Note: the PDK is modified. The flow below ran on ASAP7 with modified .lib files, in which the cells' delays, pin capacitances and power were randomly rescaled. The results are therefore not those of the original ASAP7. The other PDK files (.lef, .gds, wire RC) are unchanged.

[src/rtl/seu_ff_file_scrub_pkg.sv]
// Shared types and helpers for the replicated, scrubbed flip-flop register file.
// Holds the scrub FSM state encoding and the per-bit 3-way majority function.
package seu_ff_file_scrub_pkg;

  typedef enum logic [1:0] {
    SCRUB_WAIT  = 2'd0,
    SCRUB_CHECK = 2'd1,
    SCRUB_FIX   = 2'd2
  } scrub_state_e;

  localparam int unsigned FIX_CNT_W = 16;

  // Per-bit majority; callers apply it across any data width bit by bit.
  function automatic logic maj3(input logic a, input logic b, input logic c);
    return (a & b) | (a & c) | (b & c);
  endfunction

endpackage

[src/rtl/seu_ff_file_scrub_vote.sv]
// Combinational R-input voter: bitwise majority of the replicas plus a flag
// raised when any replica differs from the voted value. R=1 passes replica 0.
module seu_ff_file_scrub_vote
  import seu_ff_file_scrub_pkg::*;
#(
  parameter int unsigned W = 32,
  parameter int unsigned R = 3
) (
  input  logic [W-1:0] rep [R],
  output logic [W-1:0] voted,
  output logic         mismatch
);

  if (R == 3) begin : g_tmr
    always_comb begin
      voted = '0;
      for (int b = 0; b < W; b++) begin
        voted[b] = maj3(rep[0][b], rep[1][b], rep[2][b]);
      end
    end

    always_comb begin
      mismatch = 1'b0;
      for (int r = 0; r < 3; r++) begin
        mismatch = mismatch | (|(rep[r] ^ voted));
      end
    end
  end else begin : g_single
    assign voted    = rep[0];
    assign mismatch = 1'b0;
  end

endmodule

[src/rtl/seu_ff_file_scrub.sv]
// Replicated register file with majority-voted reads and a background scrubber
// that rewrites the voted value whenever the replicas of an entry disagree.
module seu_ff_file_scrub
  import seu_ff_file_scrub_pkg::*;
#(
  parameter int unsigned W         = 32,
  parameter int unsigned D         = 32,
  parameter int unsigned R         = 3,
  parameter int unsigned RP        = 2,
  parameter int unsigned ADDW      = $clog2(D),
  parameter int unsigned SCRUB_INT = 16,
  parameter logic [W-1:0] RSTVAL   = '0
) (
  input  logic                 s_c_i,
  input  logic                 s_r_i,
  input  logic                 s_we_i,
  input  logic [ADDW-1:0]      s_wa_i,
  input  logic [W-1:0]         s_d_i,
  input  logic [ADDW-1:0]      s_ra_i [RP],
  output logic [W-1:0]         s_q_o [RP],
  output logic                 s_rerr_o [RP],
  output logic                 s_fix_o,
  output logic [FIX_CNT_W-1:0] s_fix_cnt_o,
  input  logic                 s_fix_clr_i,
  output logic [ADDW-1:0]      s_scrub_ptr_o,
  output scrub_state_e         s_scrub_st_o
);

  localparam int unsigned CNT_W = (SCRUB_INT > 1) ? $clog2(SCRUB_INT) : 1;
  localparam logic [CNT_W-1:0] CNT_RELOAD = CNT_W'(SCRUB_INT - 1);
  localparam logic [ADDW-1:0]  LAST_ADDR  = ADDW'(D - 1);
  localparam logic [FIX_CNT_W-1:0] CNT_MAX = '1;

  logic [W-1:0] rep_q [D][R];

  scrub_state_e   state_q, state_d;
  logic [CNT_W-1:0] cnt_q, cnt_d;
  logic [ADDW-1:0]  ptr_q, ptr_d, ptr_next;
  logic [W-1:0]     fix_val_q, fix_val_d;
  logic             fix_we;
  logic             fix_o_q;
  logic [FIX_CNT_W-1:0] fix_cnt_q;

  logic             wa_ok;
  logic [W-1:0]     scr_rep [R];
  logic [W-1:0]     scr_voted;
  logic             scr_mismatch;

  assign wa_ok = (32'(s_wa_i) < D);

  // Replica storage: a fix and a functional write may land in the same cycle;
  // the functional write is applied last so it wins on a shared address.
  always_ff @(posedge s_c_i) begin
    if (s_r_i) begin
      for (int e = 0; e < D; e++) begin
        for (int r = 0; r < R; r++) begin
          rep_q[e][r] <= RSTVAL;
        end
      end
    end else begin
      if (fix_we) begin
        for (int r = 0; r < R; r++) begin
          rep_q[ptr_q][r] <= fix_val_q;
        end
      end
      if (s_we_i && wa_ok) begin
        for (int r = 0; r < R; r++) begin
          rep_q[s_wa_i][r] <= s_d_i;
        end
      end
    end
  end

  for (genvar p = 0; p < RP; p++) begin : g_rd
    logic [W-1:0] rep_sel [R];
    logic [W-1:0] voted;
    logic         mism;
    logic         ra_ok;

    assign ra_ok = (32'(s_ra_i[p]) < D);

    always_comb begin
      for (int r = 0; r < R; r++) begin
        rep_sel[r] = ra_ok ? rep_q[s_ra_i[p]][r] : '0;
      end
    end

    seu_ff_file_scrub_vote #(.W(W), .R(R)) u_vote (
      .rep      (rep_sel),
      .voted    (voted),
      .mismatch (mism)
    );

    assign s_q_o[p]    = ra_ok ? voted : '0;
    assign s_rerr_o[p] = ra_ok & mism;
  end

  always_comb begin
    for (int r = 0; r < R; r++) begin
      scr_rep[r] = rep_q[ptr_q][r];
    end
  end

  seu_ff_file_scrub_vote #(.W(W), .R(R)) u_scrub_vote (
    .rep      (scr_rep),
    .voted    (scr_voted),
    .mismatch (scr_mismatch)
  );

  assign ptr_next = (ptr_q == LAST_ADDR) ? '0 : ptr_q + 1'b1;

  always_ff @(posedge s_c_i) begin
    if (s_r_i) begin
      state_q   <= SCRUB_WAIT;
      cnt_q     <= CNT_RELOAD;
      ptr_q     <= '0;
      fix_val_q <= '0;
      fix_o_q   <= 1'b0;
    end else begin
      state_q   <= state_d;
      cnt_q     <= cnt_d;
      ptr_q     <= ptr_d;
      fix_val_q <= fix_val_d;
      fix_o_q   <= fix_we;
    end
  end

  // A functional write to the entry being fixed aborts the fix; the scrubber
  // still moves on because the written value is fresh and consistent.
  always_comb begin
    state_d   = state_q;
    cnt_d     = cnt_q;
    ptr_d     = ptr_q;
    fix_val_d = fix_val_q;
    fix_we    = 1'b0;
    case (state_q)
      SCRUB_WAIT: begin
        if (R == 3) begin
          if (cnt_q == '0) begin
            state_d = SCRUB_CHECK;
          end else begin
            cnt_d = cnt_q - 1'b1;
          end
        end
      end
      SCRUB_CHECK: begin
        if (scr_mismatch) begin
          fix_val_d = scr_voted;
          state_d   = SCRUB_FIX;
        end else begin
          ptr_d   = ptr_next;
          cnt_d   = CNT_RELOAD;
          state_d = SCRUB_WAIT;
        end
      end
      SCRUB_FIX: begin
        fix_we  = !(s_we_i && (s_wa_i == ptr_q));
        ptr_d   = ptr_next;
        cnt_d   = CNT_RELOAD;
        state_d = SCRUB_WAIT;
      end
      default: begin
        state_d = SCRUB_WAIT;
      end
    endcase
  end

  // Clear beats a same-cycle increment.
  always_ff @(posedge s_c_i) begin
    if (s_r_i) begin
      fix_cnt_q <= '0;
    end else if (s_fix_clr_i) begin
      fix_cnt_q <= '0;
    end else if (fix_we && (fix_cnt_q != CNT_MAX)) begin
      fix_cnt_q <= fix_cnt_q + 1'b1;
    end
  end

  assign s_fix_o       = fix_o_q;
  assign s_fix_cnt_o   = fix_cnt_q;
  assign s_scrub_ptr_o = ptr_q;
  assign s_scrub_st_o  = state_q;

endmodule

[config.mk]
export PLATFORM = asap7
export DESIGN_NAME = seu_ff_file_scrub
export DESIGN_NICKNAME = d
export VERILOG_FILES = /design/src/rtl/seu_ff_file_scrub_pkg.sv /design/src/rtl/seu_ff_file_scrub_vote.sv /design/src/rtl/seu_ff_file_scrub.sv
export SDC_FILE = /design/constraint.sdc
export NUM_CORES = 2
export LEC_CHECK = 0
export BUFFER_PORTS_ARGS = -buffer_cell BUFx2_ASAP7_75t_R
export CORE_UTILIZATION = 39
export CORNER = WC
export DETAILED_ROUTE_END_ITERATION = 10
export PLACE_DENSITY = 0.57
export SKIP_LAST_GASP = 1
export SYNTH_ARGS = -nofsm -noshare
export SYNTH_HDL_FRONTEND = slang
export SYNTH_HIERARCHICAL = 1
export SYNTH_MINIMUM_KEEP_SIZE = 0
export SYNTH_SLANG_ARGS = --single-unit
export WC_NLDM_LIB_FILES = /design/modified/asap7sc7p5t_AO_RVT_SS_nldm_211120.lib /design/modified/asap7sc7p5t_INVBUF_RVT_SS_nldm_220122.lib /design/modified/asap7sc7p5t_OA_RVT_SS_nldm_211120.lib /design/modified/asap7sc7p5t_SIMPLE_RVT_SS_nldm_211120.lib /design/modified/asap7sc7p5t_SEQ_RVT_SS_nldm_220123.lib
[constraint.sdc]
# times in ps, capacitances in fF
create_clock -name s_c_i -period 930 [get_ports s_c_i]
set_input_delay 46.5 -clock s_c_i [delete_from_list [all_inputs] [get_ports s_c_i]]
set_output_delay 46.5 -clock s_c_i [all_outputs]
set_load 5 [all_outputs]
[asap7_excerpts/config.mk]
# Some lines of asap7/config.mk
# A value set with ?= is a default, which the design's own settings replace.
export DONT_USE_CELLS          = *x1p*_ASAP7* *xp*_ASAP7*
export DONT_USE_CELLS          += SDF* ICG*
export IO_PLACER_H             ?= M4
export IO_PLACER_V             ?= M5
export PLACE_DENSITY ?= 0.60
export MIN_ROUTING_LAYER       ?= M2
export MIN_CLK_ROUTING_LAYER   ?= M4
export MAX_ROUTING_LAYER       ?= M7
[asap7_excerpts/tech.lef]
# Some lines of asap7/lef/asap7_tech_1x_201209.lef
LAYER M1
  TYPE ROUTING ;
  DIRECTION VERTICAL ;
  PITCH 0.036 ;
  WIDTH 0.018 ;
END M1
LAYER M2
  TYPE ROUTING ;
  DIRECTION HORIZONTAL ;
  WIDTH 0.018 ;
  PITCH 0.045 0.036 ;
END M2
LAYER M3
  TYPE ROUTING ;
  DIRECTION VERTICAL ;
  PITCH 0.036 ;
  WIDTH 0.018 ;
END M3
LAYER M4
  TYPE ROUTING ;
  DIRECTION HORIZONTAL ;
  PITCH 0.048 ;
  WIDTH 0.024 ;
END M4
LAYER M5
  TYPE ROUTING ;
  DIRECTION VERTICAL ;
  PITCH 0.048 ;
  WIDTH 0.024 ;
END M5
LAYER M6
  TYPE ROUTING ;
  DIRECTION HORIZONTAL ;
  PITCH 0.064 ;
  WIDTH 0.032 ;
END M6
LAYER M7
  TYPE ROUTING ;
  DIRECTION VERTICAL ;
  PITCH 0.064 ;
  WIDTH 0.032 ;
  TYPE ROUTING ;
  DIRECTION VERTICAL ;
END M7
# Some lines of asap7/lef/asap7sc7p5t_28_R_1x_220121a.lef
SITE asap7sc7p5t
  CLASS CORE ;
  SIZE 0.054 BY 0.270 ;
END asap7sc7p5t
[asap7_excerpts/setRC.tcl]
# Some lines of asap7/setRC.tcl
# kohm/um and fF/um, for estimates until the routed wires are extracted.
set_layer_rc -layer M2 -resistance 4.62311E-02 -capacitance 1.84542E-01
set_layer_rc -layer M3 -resistance 3.63251E-02 -capacitance 1.53955E-01
set_layer_rc -layer M4 -resistance 2.03083E-02 -capacitance 1.89434E-01
set_layer_rc -layer M5 -resistance 1.93005E-02 -capacitance 1.71593E-01
set_layer_rc -layer M6 -resistance 1.18619E-02 -capacitance 1.76146E-01
set_layer_rc -layer M7 -resistance 1.25311E-02 -capacitance 1.47030E-01
set_wire_rc -signal -resistance 3.23151E-02 -capacitance 1.73323E-01
set_wire_rc -clock -resistance 5.13971E-02 -capacitance 1.44549E-01
[asap7_excerpts/modified/cells.lib]
/* Modified .lib (not the original ASAP7 values) */
/* Excerpt of the modified library that the flow read. Cells: for some kinds of gate, the type with
   the most instances after synthesis. It also covers part of the worst setup path after synthesis.
   Some of that path's arcs have their delay table, with only the index points near the path's slews
   and loads. Of an arc's conditions, only those that set its delay on the path are kept. The other
   tables are samples, cut to their first index points. Units and nominal conditions, the same in
   each file, are given once. Everything else is left out. */
/* /design/modified/asap7sc7p5t_AO_RVT_SS_nldm_211120.lib (modified) */
library (asap7sc7p5t_AO_RVT_SS_nldm_211120) {
  delay_model : table_lookup;
  capacitive_load_unit (1,ff);
  leakage_power_unit : "1pW";
  time_unit : "1ps";
  voltage_unit : "1V";
  input_threshold_pct_fall : 50;
  input_threshold_pct_rise : 50;
  nom_voltage : 0.63;
  output_threshold_pct_fall : 50;
  output_threshold_pct_rise : 50;
  slew_lower_threshold_pct_fall : 10;
  slew_lower_threshold_pct_rise : 10;
  slew_upper_threshold_pct_fall : 90;
  slew_upper_threshold_pct_rise : 90;
  lu_table_template (delay_template_7x7_x1) {
    variable_1 : input_net_transition;
    variable_2 : total_output_net_capacitance;
  }
  cell (AO221x1_ASAP7_75t_R) {
    area : 0.1458;
    pin (Y) {
      direction : output;
      function : "(A1 * A2) + (B1 * B2) + (C)";
      timing () {
        related_pin : "A2";
        timing_sense : positive_unate;
        timing_type : combinational;
        when : "(A1 * B1 * !B2 * !C)";
        cell_fall (delay_template_7x7_x1) {
          index_1 ("10, 20");
          index_2 ("5.76, 11.52");
          values ( \
            "45.6226, 62.829", \
            "46.9601, 64.1682" \
          );
        }
      }
    }
    pin (A1) {
      direction : input;
      capacitance : 0.598902;
    }
    pin (A2) {
      direction : input;
      capacitance : 0.554395;
    }
    pin (B1) {
      direction : input;
      capacitance : 0.662609;
    }
    pin (B2) {
      direction : input;
      capacitance : 0.617954;
    }
    pin (C) {
      direction : input;
      capacitance : 0.613616;
    }
  }
  cell (AO222x2_ASAP7_75t_R) {
    area : 0.17496;
    leakage_power () {
      value : 2738.87;
    }
    pin (Y) {
      direction : output;
      function : "(A1 * A2) + (B1 * B2) + (C1 * C2)";
    }
    pin (A1) {
      direction : input;
      capacitance : 0.693046;
    }
    pin (A2) {
      direction : input;
      capacitance : 0.652178;
    }
    pin (B1) {
      direction : input;
      capacitance : 0.688837;
    }
    pin (B2) {
      direction : input;
      capacitance : 0.630532;
    }
    pin (C1) {
      direction : input;
      capacitance : 0.750002;
    }
    pin (C2) {
      direction : input;
      capacitance : 0.690587;
    }
  }
}
/* /design/modified/asap7sc7p5t_INVBUF_RVT_SS_nldm_220122.lib (modified) */
library (asap7sc7p5t_INVBUF_RVT_SS_nldm_211120) {
  lu_table_template (delay_template_7x7_x1) {
    variable_1 : input_net_transition;
    variable_2 : total_output_net_capacitance;
  }
  cell (BUFx2_ASAP7_75t_R) {
    area : 0.0729;
    leakage_power () {
      value : 2206.5;
    }
    pin (Y) {
      direction : output;
      function : "A";
      timing () {
        related_pin : "A";
        timing_sense : positive_unate;
        timing_type : combinational;
        cell_rise (delay_template_7x7_x1) {
          index_1 ("10, 20, 40, 80");
          index_2 ("5.76, 11.52, 23.04");
          values ( \
            "32.5376, 47.3609, 76.5028", \
            "35.4235, 50.1887, 79.4195", \
            "40.8228, 55.5217, 84.7599", \
            "49.092, 63.8946, 93.0367" \
          );
        }
      }
    }
    pin (A) {
      direction : input;
      capacitance : 0.64832;
    }
  }
  cell (INVx1_ASAP7_75t_R) {
    area : 0.04374;
    leakage_power () {
      value : 544.512;
    }
    pin (Y) {
      direction : output;
      function : "!A";
    }
    pin (A) {
      direction : input;
      capacitance : 0.567191;
    }
  }
  cell (INVx2_ASAP7_75t_R) {
    area : 0.05832;
    pin (Y) {
      direction : output;
      function : "!A";
      timing () {
        related_pin : "A";
        timing_sense : negative_unate;
        timing_type : combinational;
        cell_rise (delay_template_7x7_x1) {
          index_1 ("20, 40, 80");
          index_2 ("2.88, 5.76, 11.52, 23.04");
          values ( \
            "18.807, 27.8086, 45.6142, 81.4001", \
            "25.2616, 35.0796, 52.8665, 88.6566", \
            "33.8053, 47.6301, 67.838, 103.432" \
          );
        }
      }
    }
    pin (A) {
      direction : input;
      capacitance : 1.08717;
    }
  }
}
/* /design/modified/asap7sc7p5t_OA_RVT_SS_nldm_211120.lib (modified) */
library (asap7sc7p5t_OA_RVT_SS_nldm_211120) {
  lu_table_template (delay_template_7x7_x1) {
    variable_1 : input_net_transition;
    variable_2 : total_output_net_capacitance;
  }
  power_lut_template (power_template_7x7_x1) {
    variable_1 : input_transition_time;
    variable_2 : total_output_net_capacitance;
  }
  cell (OA211x2_ASAP7_75t_R) {
    area : 0.11664;
    leakage_power () {
      value : 1750.88;
    }
    pin (Y) {
      direction : output;
      function : "(A1 * B * C) + (A2 * B * C)";
      timing () {
        related_pin : "B";
        timing_sense : positive_unate;
        timing_type : combinational;
        when : "(A1 * A2 * C)";
        cell_fall (delay_template_7x7_x1) {
          index_1 ("5, 10, 20");
          index_2 ("1.44, 2.88");
          values ( \
            "31.0785, 34.7412", \
            "32.0777, 35.7506", \
            "33.9672, 37.6386" \
          );
        }
      }
      internal_power () {
        related_pin : "C";
        when : "(!A1 * A2 * B)";
        rise_power (power_template_7x7_x1) {
          index_1 ("5, 10, 20");
          index_2 ("1.44, 2.88");
          values ( \
            "0.108153, 0.110987", \
            "0.107644, 0.110487", \
            "0.106749, 0.109817" \
          );
        }
      }
    }
    pin (A1) {
      direction : input;
      capacitance : 0.515871;
    }
    pin (A2) {
      direction : input;
      capacitance : 0.548799;
    }
    pin (B) {
      direction : input;
      capacitance : 0.416034;
    }
    pin (C) {
      direction : input;
      capacitance : 0.427678;
    }
  }
}
/* /design/modified/asap7sc7p5t_SIMPLE_RVT_SS_nldm_211120.lib (modified) */
library (asap7sc7p5t_SIMPLE_RVT_SS_nldm_211120) {
  lu_table_template (delay_template_7x7_x1) {
    variable_1 : input_net_transition;
    variable_2 : total_output_net_capacitance;
  }
  power_lut_template (power_template_7x7_x1) {
    variable_1 : input_transition_time;
    variable_2 : total_output_net_capacitance;
  }
  cell (AND3x1_ASAP7_75t_R) {
    area : 0.08748;
    leakage_power () {
      value : 1462.57;
    }
    pin (Y) {
      direction : output;
      function : "(A * B * C)";
      timing () {
        related_pin : "A";
        timing_sense : positive_unate;
        timing_type : combinational;
        cell_rise (delay_template_7x7_x1) {
          index_1 ("5, 10, 20");
          index_2 ("0.72, 1.44");
          values ( \
            "19.7414, 23.3327", \
            "20.4866, 24.0567", \
            "22.1947, 25.7753" \
          );
        }
      }
    }
    pin (A) {
      direction : input;
      capacitance : 0.581588;
    }
    pin (B) {
      direction : input;
      capacitance : 0.541801;
    }
    pin (C) {
      direction : input;
      capacitance : 0.540964;
    }
  }
  cell (MAJx2_ASAP7_75t_R) {
    area : 0.13122;
    leakage_power () {
      value : 2152.52;
    }
    pin (Y) {
      direction : output;
      function : "(A * B) + (A * C) + (B * C)";
      timing () {
        related_pin : "A";
        timing_sense : positive_unate;
        timing_type : combinational;
        cell_rise (delay_template_7x7_x1) {
          index_1 ("5, 10");
          index_2 ("1.44, 2.88");
          values ( \
            "23.4654, 27.8236", \
            "24.5942, 28.9403" \
          );
        }
      }
    }
    pin (A) {
      direction : input;
      capacitance : 0.522527;
    }
    pin (B) {
      direction : input;
      capacitance : 0.983456;
    }
    pin (C) {
      direction : input;
      capacitance : 0.829664;
    }
  }
  cell (NAND2x1_ASAP7_75t_R) {
    area : 0.08748;
    leakage_power () {
      value : 826.119;
    }
    pin (Y) {
      direction : output;
      function : "(!A) + (!B)";
      timing () {
        related_pin : "B";
        timing_sense : negative_unate;
        timing_type : combinational;
        cell_fall (delay_template_7x7_x1) {
          index_1 ("40, 80");
          index_2 ("0.72, 1.44");
          values ( \
            "11.9831, 15.4091", \
            "15.3392, 20.0389" \
          );
        }
      }
      internal_power () {
        related_pin : "B";
        rise_power (power_template_7x7_x1) {
          index_1 ("5, 10");
          index_2 ("0.72, 1.44");
          values ( \
            "0.116125, 0.119758", \
            "0.111356, 0.115904" \
          );
        }
      }
    }
    pin (A) {
      direction : input;
      capacitance : 1.23936;
    }
    pin (B) {
      direction : input;
      capacitance : 1.23875;
    }
  }
  cell (NOR2x1_ASAP7_75t_R) {
    area : 0.08748;
    leakage_power () {
      value : 852.094;
    }
    pin (Y) {
      direction : output;
      function : "(!A * !B)";
      timing () {
        related_pin : "A";
        timing_sense : negative_unate;
        timing_type : combinational;
        cell_rise (delay_template_7x7_x1) {
          index_1 ("5, 10");
          index_2 ("0.72, 1.44");
          values ( \
            "11.1558, 14.8758", \
            "12.4614, 16.2091" \
          );
        }
      }
    }
    pin (A) {
      direction : input;
      capacitance : 1.08124;
    }
    pin (B) {
      direction : input;
      capacitance : 1.099;
    }
  }
  cell (OR3x1_ASAP7_75t_R) {
    area : 0.08748;
    leakage_power () {
      value : 1033.5;
    }
    pin (Y) {
      direction : output;
      function : "(A) + (B) + (C)";
    }
    pin (A) {
      direction : input;
      capacitance : 0.538195;
    }
    pin (B) {
      direction : input;
      capacitance : 0.500685;
    }
    pin (C) {
      direction : input;
      capacitance : 0.501196;
    }
  }
  cell (OR5x1_ASAP7_75t_R) {
    area : 0.11664;
    pin (Y) {
      direction : output;
      function : "(A) + (B) + (C) + (D) + (E)";
      timing () {
        related_pin : "E";
        timing_sense : positive_unate;
        timing_type : combinational;
        cell_fall (delay_template_7x7_x1) {
          index_1 ("5, 10, 20, 40");
          index_2 ("0.72, 1.44");
          values ( \
            "43.7963, 48.1927", \
            "44.5172, 48.9155", \
            "45.7023, 50.0927", \
            "47.614, 52.0021" \
          );
        }
      }
    }
    pin (A) {
      direction : input;
      capacitance : 0.473397;
    }
    pin (B) {
      direction : input;
      capacitance : 0.426044;
    }
    pin (C) {
      direction : input;
      capacitance : 0.42453;
    }
    pin (D) {
      direction : input;
      capacitance : 0.425785;
    }
    pin (E) {
      direction : input;
      capacitance : 0.462237;
    }
  }
  cell (XNOR2x2_ASAP7_75t_R) {
    area : 0.16038;
    leakage_power () {
      value : 4001.55;
    }
    pin (Y) {
      direction : output;
      function : "(A * B) + (!A * !B)";
      timing () {
        related_pin : "A";
        timing_sense : positive_unate;
        timing_type : combinational;
        when : "B";
        cell_rise (delay_template_7x7_x1) {
          index_1 ("5, 10");
          index_2 ("1.44, 2.88");
          values ( \
            "23.8472, 28.2482", \
            "24.8368, 29.2394" \
          );
        }
      }
    }
    pin (A) {
      direction : input;
      capacitance : 0.902191;
    }
    pin (B) {
      direction : input;
      capacitance : 0.858791;
    }
  }
}
/* /design/modified/asap7sc7p5t_SEQ_RVT_SS_nldm_220123.lib (modified) */
library (asap7sc7p5t_SEQ_RVT_SS_nldm_220123) {
  lu_table_template (delay_template_7x7) {
    variable_1 : input_net_transition;
    variable_2 : total_output_net_capacitance;
  }
  power_lut_template (passive_power_template_7x1) {
    variable_1 : input_transition_time;
  }
  cell (DFFHQNx1_ASAP7_75t_R) {
    area : 0.2916;
    leakage_power () {
      value : 4029.75;
    }
    pin (QN) {
      direction : output;
      function : "IQN";
      timing () {
        related_pin : "CLK";
        timing_sense : non_unate;
        timing_type : rising_edge;
        cell_fall (delay_template_7x7) {
          index_1 ("5, 10");
          index_2 ("0.72, 1.44");
          values ( \
            "72.3905, 81.1141", \
            "74.294, 83.0131" \
          );
        }
      }
    }
    pin (CLK) {
      direction : input;
      capacitance : 0.41984;
      internal_power () {
        when : "(!D * !QN)";
        fall_power (passive_power_template_7x1) {
          index_1 ("5, 10, 20");
          values ( \
            "0.482893, 0.480643, 0.476259" \
          );
        }
      }
    }
    pin (D) {
      direction : input;
      capacitance : 0.493242;
    }
    ff (IQN,IQNN) {
      clocked_on : "CLK";
      next_state : "!D";
    }
  }
}
(results with the modified .lib)
# ---- Word level (Yosys, flattened, before mapping)
# Memories as Yosys holds them, arrays and structs flattened. A register that Yosys moved wholly into a read port is not among the register bits.
# Cells that the tools add are included.
dict set report word_totals {
  elab_cells 561
  mem_bits_rw 3072
  inputBits 51
  latchBits 0
  memories 1
  ff_bits 60
  out_inout_bits 90
  romBits 0
}
# memory depth word_bits rd rd_clocked_by_memory_dff wr line_no
set mem_list {}
lappend mem_list {rep_q 32 96 3 1 32 seu_ff_file_scrub.sv:34} ;# logic [W-1:0] rep_q [D][R];
dict set report op_classes {
  muxes 26
  n_reduce_logical 22
  n_eq_ne 8
  n_addsub 3
  n_div 0
  mul 0
  bitwise_logic 495
  n_lt_le_gt_ge 0
  shifts 0
}
# cell n
set op_table {}
lappend op_table {{bitwise AND 1 bit} 288}
lappend op_table {{OR reduction 32 bit} 9}
lappend op_table {{bitwise XOR 32 bit} 9}
lappend op_table {{OR 1 bit} 198}
lappend op_table {{two-way mux 96 bit} 2}
lappend op_table {{OR reduction 96 bit} 2}
lappend op_table {{two-way mux 5 bit} 6}
lappend op_table {{adder 16 x 1 -> 16 bit (second input constant)} 1}
lappend op_table {{inequality test 16 bit (second input constant)} 1}
lappend op_table {{one-hot mux 4 bit (3 select lines)} 1}
lappend op_table {{two-way mux 1 bit} 11}
lappend op_table {{one-hot mux 5 bit (2 select lines)} 1}
lappend op_table {{two-way mux 4 bit} 2}
lappend op_table {{inequality test 2 bit (second input constant)} 3}
lappend op_table {{adder 5 x 1 -> 5 bit (second input constant)} 1}
lappend op_table {{== test 5 bit} 1}
lappend op_table {{== test 5 bit (second input constant)} 1}
lappend op_table {{logical NOT 4 bit} 1}
lappend op_table {{two-way mux 2 bit} 2}
lappend op_table {{one-hot mux 2 bit (2 select lines)} 1}
lappend op_table {{AND reduction 2 bit} 2}
lappend op_table {{subtractor 4 x 1 -> 4 bit (second input constant)} 1}
lappend op_table {{AND reduction 3 bit} 1}
lappend op_table {{nonzero test 3 bit} 1}
lappend op_table {{7 further kinds} 8}

# ---- Logic depth before layout (Yosys ltp)
dict set report logic_depth {
  ltp_word 11
  ltp_mapped 21
  mapped_depth_nobuf 16
}

# ---- Cells and area by module
# The synthesis kept the hierarchy.
# mod cells_per_inst instances area_per_inst_um2 seq_area_each_um2
set modules_own_cells {}
lappend modules_own_cells {seu_ff_file_scrub 9502 1 1137.167 317.552}
lappend modules_own_cells {seu_ff_file_scrub_vote 352 3 31.012 0.000}

# ---- Worst setup path after synthesis
# Ideal clock, no wire load.
dict set report synth_timing {
  path_type {reg2reg}
  startpoint {reg (tool-made name)}
  endpoint {reg fix_val_q[0]}
  setup_slack_ps 131.6
  period_less_slack_ps 798.4
  setup_time_ps 9.2
  required_ps 920.8
  n_path_buf 5
  stages_incl_launch_ff 21
  arrival_time_ps 789.3
  cell_sequence {DFFHQNx1 BUFx3 INVx2 BUFx2 BUFx2 NAND2x1 OA211x2 OR4x1 AO221x1 AO33x2 OR5x1 OR5x1 OR5x1 OR5x1 OR4x1 INVx1 OR3x1 BUFx2 BUFx2 NAND2x1 OA211x2}
}
# element line_no
set synth_rtl {}
lappend synth_rtl {{end signal: assignment} seu_ff_file_scrub.sv:123} ;# fix_val_q <= fix_val_d;
lappend synth_rtl {{end: declaration} seu_ff_file_scrub.sv:39} ;# logic [W-1:0] fix_val_q, fix_val_d;

# ---- Use of the excerpt's cells after synthesis
# lib_cell n total_area_um2
set synth_cell_usage {}
lappend synth_cell_usage {OA211x2 1632 190.356}
lappend synth_cell_usage {NAND2x1 1611 140.930}
lappend synth_cell_usage {INVx1 1341 58.655}
lappend synth_cell_usage {BUFx2 1112 81.065}
lappend synth_cell_usage {DFFHQNx1 1089 317.552}
lappend synth_cell_usage {AO222x2 500 87.480}
lappend synth_cell_usage {OR3x1 470 41.116}
lappend synth_cell_usage {AND3x1 444 38.841}
lappend synth_cell_usage {AO221x1 355 51.759}
lappend synth_cell_usage {NOR2x1 124 10.848}
lappend synth_cell_usage {OR5x1 49 5.715}
lappend synth_cell_usage {MAJx2 21 2.756}
lappend synth_cell_usage {INVx2 21 1.225}
lappend synth_cell_usage {XNOR2x2 7 1.123}
lappend synth_cell_usage {{other types (38)} 1782 200.781}
lappend synth_cell_usage {{all cells} 10558 1230.202}

# ---- Worst setup path after synthesis, arc by arc
# Ideal clock, no wire load.
dict set report synth_launch {
  path_type {reg2reg}
  launch_clk_at_ps 0.0
}
# lib_cell pins edge_in_out input_slew_ps load_cap_fF cell_delay_ps t_out_ps
set synth_path_arcs {}
lappend synth_path_arcs {DFFHQNx1 {CLK to QN} {rise to fall} 0.0 0.75 70.9 70.9}
lappend synth_path_arcs {BUFx3 {A to Y} {fall to fall} 32.6 5.62 34.2 105.0}
lappend synth_path_arcs {INVx2 {A to Y} {fall to rise} 20.7 5.83 28.3 133.3}
lappend synth_path_arcs {BUFx2 {A to Y} {rise to rise} 43.3 6.48 43.4 176.7}
lappend synth_path_arcs {BUFx2 {A to Y} {rise to rise} 40.8 12.39 57.9 234.6}
lappend synth_path_arcs {NAND2x1 {B to Y} {rise to fall} 73.3 0.42 12.9 247.5}
lappend synth_path_arcs {OA211x2 {C to Y} {fall to fall} 15.0 0.50 32.1 279.6}
lappend synth_path_arcs {OR4x1 {B to Y} {fall to fall} 11.6 0.55 33.0 312.7}
lappend synth_path_arcs {AO221x1 {A2 to Y} {fall to fall} 12.8 11.37 62.8 375.4}
lappend synth_path_arcs {AO33x2 {A3 to Y} {fall to fall} 72.3 0.43 45.4 420.8}
lappend synth_path_arcs {OR5x1 {D to Y} {fall to fall} 11.8 0.47 42.5 463.3}
lappend synth_path_arcs {OR5x1 {A to Y} {fall to fall} 14.5 0.47 35.7 499.0}
lappend synth_path_arcs {OR5x1 {A to Y} {fall to fall} 14.5 0.46 35.6 534.6}
lappend synth_path_arcs {OR5x1 {E to Y} {fall to fall} 14.4 0.54 43.9 578.5}
lappend synth_path_arcs {OR4x1 {A to Y} {fall to fall} 15.0 1.07 33.8 612.3}
lappend synth_path_arcs {INVx1 {A to Y} {fall to rise} 16.2 0.49 12.0 624.3}
lappend synth_path_arcs {OR3x1 {C to Y} {rise to rise} 12.7 1.30 16.9 641.2}
lappend synth_path_arcs {BUFx2 {A to Y} {rise to rise} 14.9 9.43 43.4 684.6}
lappend synth_path_arcs {BUFx2 {A to Y} {rise to rise} 56.9 12.39 61.2 745.8}
lappend synth_path_arcs {NAND2x1 {B to Y} {rise to fall} 73.5 0.41 12.9 758.7}
lappend synth_path_arcs {OA211x2 {B to Y} {fall to fall} 14.9 0.49 30.6 789.3}
dict set report synth_path_end {
  arrival_time_ps 789.3
  required_ps 920.8
  setup_slack_ps 131.6
}

(results with the modified .lib)
==> insert_results.sql <==
INSERT INTO impl_metrics (metric_group, metric, value, unit) VALUES
('outcome', 'outcome', 'finished, violations left', ''),
('outcome', 'failing_checks', 'max-slew violations, negative setup slack', ''),
('placed_design', 'detailedPlacementHpwl', '34900', 'um'),
('synth', 'synth.distinct_cells', '52', ''),
('worst_setup_path', 'start_kind', 'flip-flop', ''),
('worst_setup_path', 'critPathSlowestCell', 'DFFHQNx3', ''),
('worst_setup_path', 'crit_chain', 'BUFx10 -> BUFx24 -> OA211x2 -> OR3x1 -> AO33x2 -> AO221x1 -> BUFx3 -> INVx1 -> NOR2x1 -> AO221x1 -> OR4x1 -> OR5x1 -> OR5x1 -> OR4x1 -> INVx1 -> OR3x1 -> BUFx4 -> OA211x2', ''),
('drt', 'total_wirelength', '56800', 'um'),
('sta', 'timing.max_slew.rel_slack', '-0.0192', ''),
('drt', 'routed-via-count', '120686', ''),
('drt', 'drt_iter0_drc', '4982', ''),
('worst_setup_path', 'worstSetupEndpointType', 'flip-flop', ''),
('drt', 'dr.pass1.iters', '6', ''),
('global_routing', 'grt.overflow.total', '0', ''),
('global_routing', 'first_global_vias', '95090', ''),
('drt', 'detail-route-antenna-nets', '0', ''),
('drt', 'wl_m4', '12700', 'um'),
('synth', 'netlist_area', '1230', 'um^2'),
('drt', 'route.detailed.vias_per_inst', '11.4', ''),
('placed_design', 'io_buffer_count', '140', ''),
('cells_and_area', 'synthToLayoutAreaGrowth', '0.543', '%'),
('run', 'max-cap-violations', '0', ''),
('worst_setup_path', 'worst-r2r-setup-slack', '-13', 'ps'),
('clocking', 'cts.reportedPaths.clkPinSlew', '19', 'ps'),
('clocking', 'worstSkewPairLatency', '122', 'ps'),
('synth', 'postSynthRegisterBits', '1089', ''),
('cells_and_area', 'final_nets', '10000', ''),
('global_routing', 'largest_net_degree_at_the_start_of_global_routing', '129', ''),
('power_and_ir_drop', 'totalPowerFinal', '2.57', 'mW'),
('worst_setup_path', 'reg2reg_to', 'fix_val_q[23]', ''),
('min_path', 'worst_hold_path.num_cells', '4', ''),
('sta', 'holdWs', '17.9', 'ps'),
('cells_and_area', 'fillCellCount', '15012', ''),
('synth', 'netlist_instances', '10558', ''),
('sta', 'timing.final.setup_violations', '23', ''),
('sta', 'hold_violations', '0', ''),
('die', 'std_cell_rows', '207', ''),
('cells_and_area', 'finish.utilization', '0.394', ''),
('clocking', 'cts_made_buffers', '56', ''),
('cells_and_area', 'mostFrequentLayoutCell', 'OA211x2', ''),
('sta', 'setup_repair_after_global_routing_missed_its_margin', 'false', ''),
('placed_design', 'place_worst_setup_slack', '40.7', 'ps'),
('sta', 'maxSlewViolCount', '28', ''),
('worst_setup_path', 'worstPathRequired', '1020', 'ps'),
('synth', 'avgSynthCellArea', '0.117', 'um^2'),
('global_routing', 'grt_first_pass_wirelength', '73200', 'um'),
('synth', 'synth-seq-area-share', '0.258', ''),
('power_and_ir_drop', 'powerDensity', '2080', 'nW/um^2'),
('min_path', 'hold_path.class', 'in -> reg', ''),
('die', 'io_pins', '141', ''),
('worst_setup_path', 'criticalPathCategory', 'reg -> reg', ''),
('drt', 'm3WireLength', '24600', 'um'),
('synth', 'yosysWarnings', '35', ''),
('synth', 'synth-async-reset-ratio', '0', ''),
('worst_setup_path', 'arrival', '1033', 'ps'),
('clocking', 'htree_levels', '2', ''),
('clocking', 'clockRootBuffer', 'BUFx16f', ''),
('clocking', 'numClockSinks', '1089', ''),
('sta', 'clock.fmax', '1060', 'MHz'),
('power_and_ir_drop', 'max-vdd-ir-drop', '1.64', 'mV'),
('power_and_ir_drop', 'leakagePower', '16200', 'nW'),
('drt', 'wl_m2', '16200', 'um'),
('sta', 'timing.final.ws_setup', '-12.6', 'ps'),
('global_routing', 'globalRouteTotalUtil', '0.188', ''),
('sta', 'period_utilisation_layout', '1.01', ''),
('drt', 'drt_drc_violations_left', '0', ''),
('worst_setup_path', 'worst-r2r-cell-count', '18', ''),
('die', 'die-width', '58.2', 'um'),
('sta', 'worst_clk_skew', '17.2', 'ps'),
('worst_setup_path', 'critPathMaxStageDelay', '134', 'ps'),
('drt', 'wl_per_cell', '5.35', 'um');
worst max-delay path: cells and delay by family (launching register included):
| family | cells | cell delay, ps |
|---|---|---|
| and+or+nand+nor | 7 | 222 |
| buffers and inverters | 6 | 249 |
| DFF | 1 | 134 |
| AOI/OAI and AO/OA | 5 | 214 |
per-stage QoR:
| step | area, um^2 | TNS (ps) | instances |
|---|---|---|---|
| 5_1_grt | 1240 | 0 | 10617 |
| 4_1_cts | 1240 | 0 | 10614 |
| 2_1_floorplan | 1230 | 0 | 10558 |
| 3_3_place_gp | 1200 | 0 | 10449 |
| 6_report | 1240 | -175 | 10617 |
| 3_5_place_dp | 1200 | 0 | 10449 |
logic make-up (layout without fill, tap and decap cells):
kind of cell,Yosys count,count (layout),synth area share
xor gates and xnor gates,16,16,0.00213
DFF,1089,1089,0.258
adders and majority gates,21,21,0.00224
buffers and inverters,2579,2015,0.123
AOI/OAI and AO/OA,3641,3641,0.378
and+or+nand+nor,3212,3212,0.236
worst min path at each step:
stage | start | to
6_report | s_d_i[11] | rep_q[5][75]
5_1_grt | s_d_i[22] | rep_q[17][86]
4_1_cts | s_d_i[11] | rep_q[5][75]
3_5_place_dp | s_fix_clr_i | s_fix_cnt_o[15]
3_3_place_gp | s_fix_clr_i | s_fix_cnt_o[15]
2_1_floorplan | s_d_i[17] | rep_q[22][81]
area by class of cell:
class	count	area share
Clock inverter	26	0.00210
Tap cell	623	0.0147
Clock buffer	77	0.0222
Sequential cell	1089	0.257
Timing Repair Buffer	547	0.0400
Multi-Input combinational cell	6890	0.615
Inverter	1365	0.0492
sequential cells by signal (all words and copies together) (netlist names), named ones only:
name / cells
cnt_q: 4
fix_val_q: 32
rep_q: 1024
s_fix_cnt_o: 16
s_fix_o: 1
s_scrub_ptr_o: 5
s_scrub_st_o: 2
power by group:
part           switching [mW]  internal, mW
Clock                   0.435         0.421
Sequential             0.0100          1.19
Combinational           0.354         0.150
Total                   0.799          1.76
layer usage:
metal / global-route usage / up-vias / part of all wire
M4: 0.133 / 2267 / 0.22
M3: 0.351 / 15618 / 0.43
M1: - / 38103 / -
M6: 0.00677 / 29 / 0.0069
M7: 0.00293 / - / 0.0019
M5: 0.0532 / 221 / 0.050
M2: 0.382 / 64448 / 0.29
timing repair:
action	4_1_cts	5_1_grt
resized for setup	0	2
hold buffers	62	0
setup buffers	0	0
endpoints found under the setup margin	0	13
endpoints found under the hold margin	281	0
Yosys cell counts, drive strengths merged (130+ instances only):
library cell	count	area share
OA211	1632	0.15
DFFHQN	1089	0.26
OAI21	158	0.015
BUF	1214	0.075
NAND2	1613	0.11
AND2	130	0.0095
AND3	445	0.032
INV	1365	0.049
AO21	350	0.025
AO222	500	0.071
OR4	250	0.021
OR3	470	0.033
AO221	355	0.042
(Power assumes the default switching activity.)
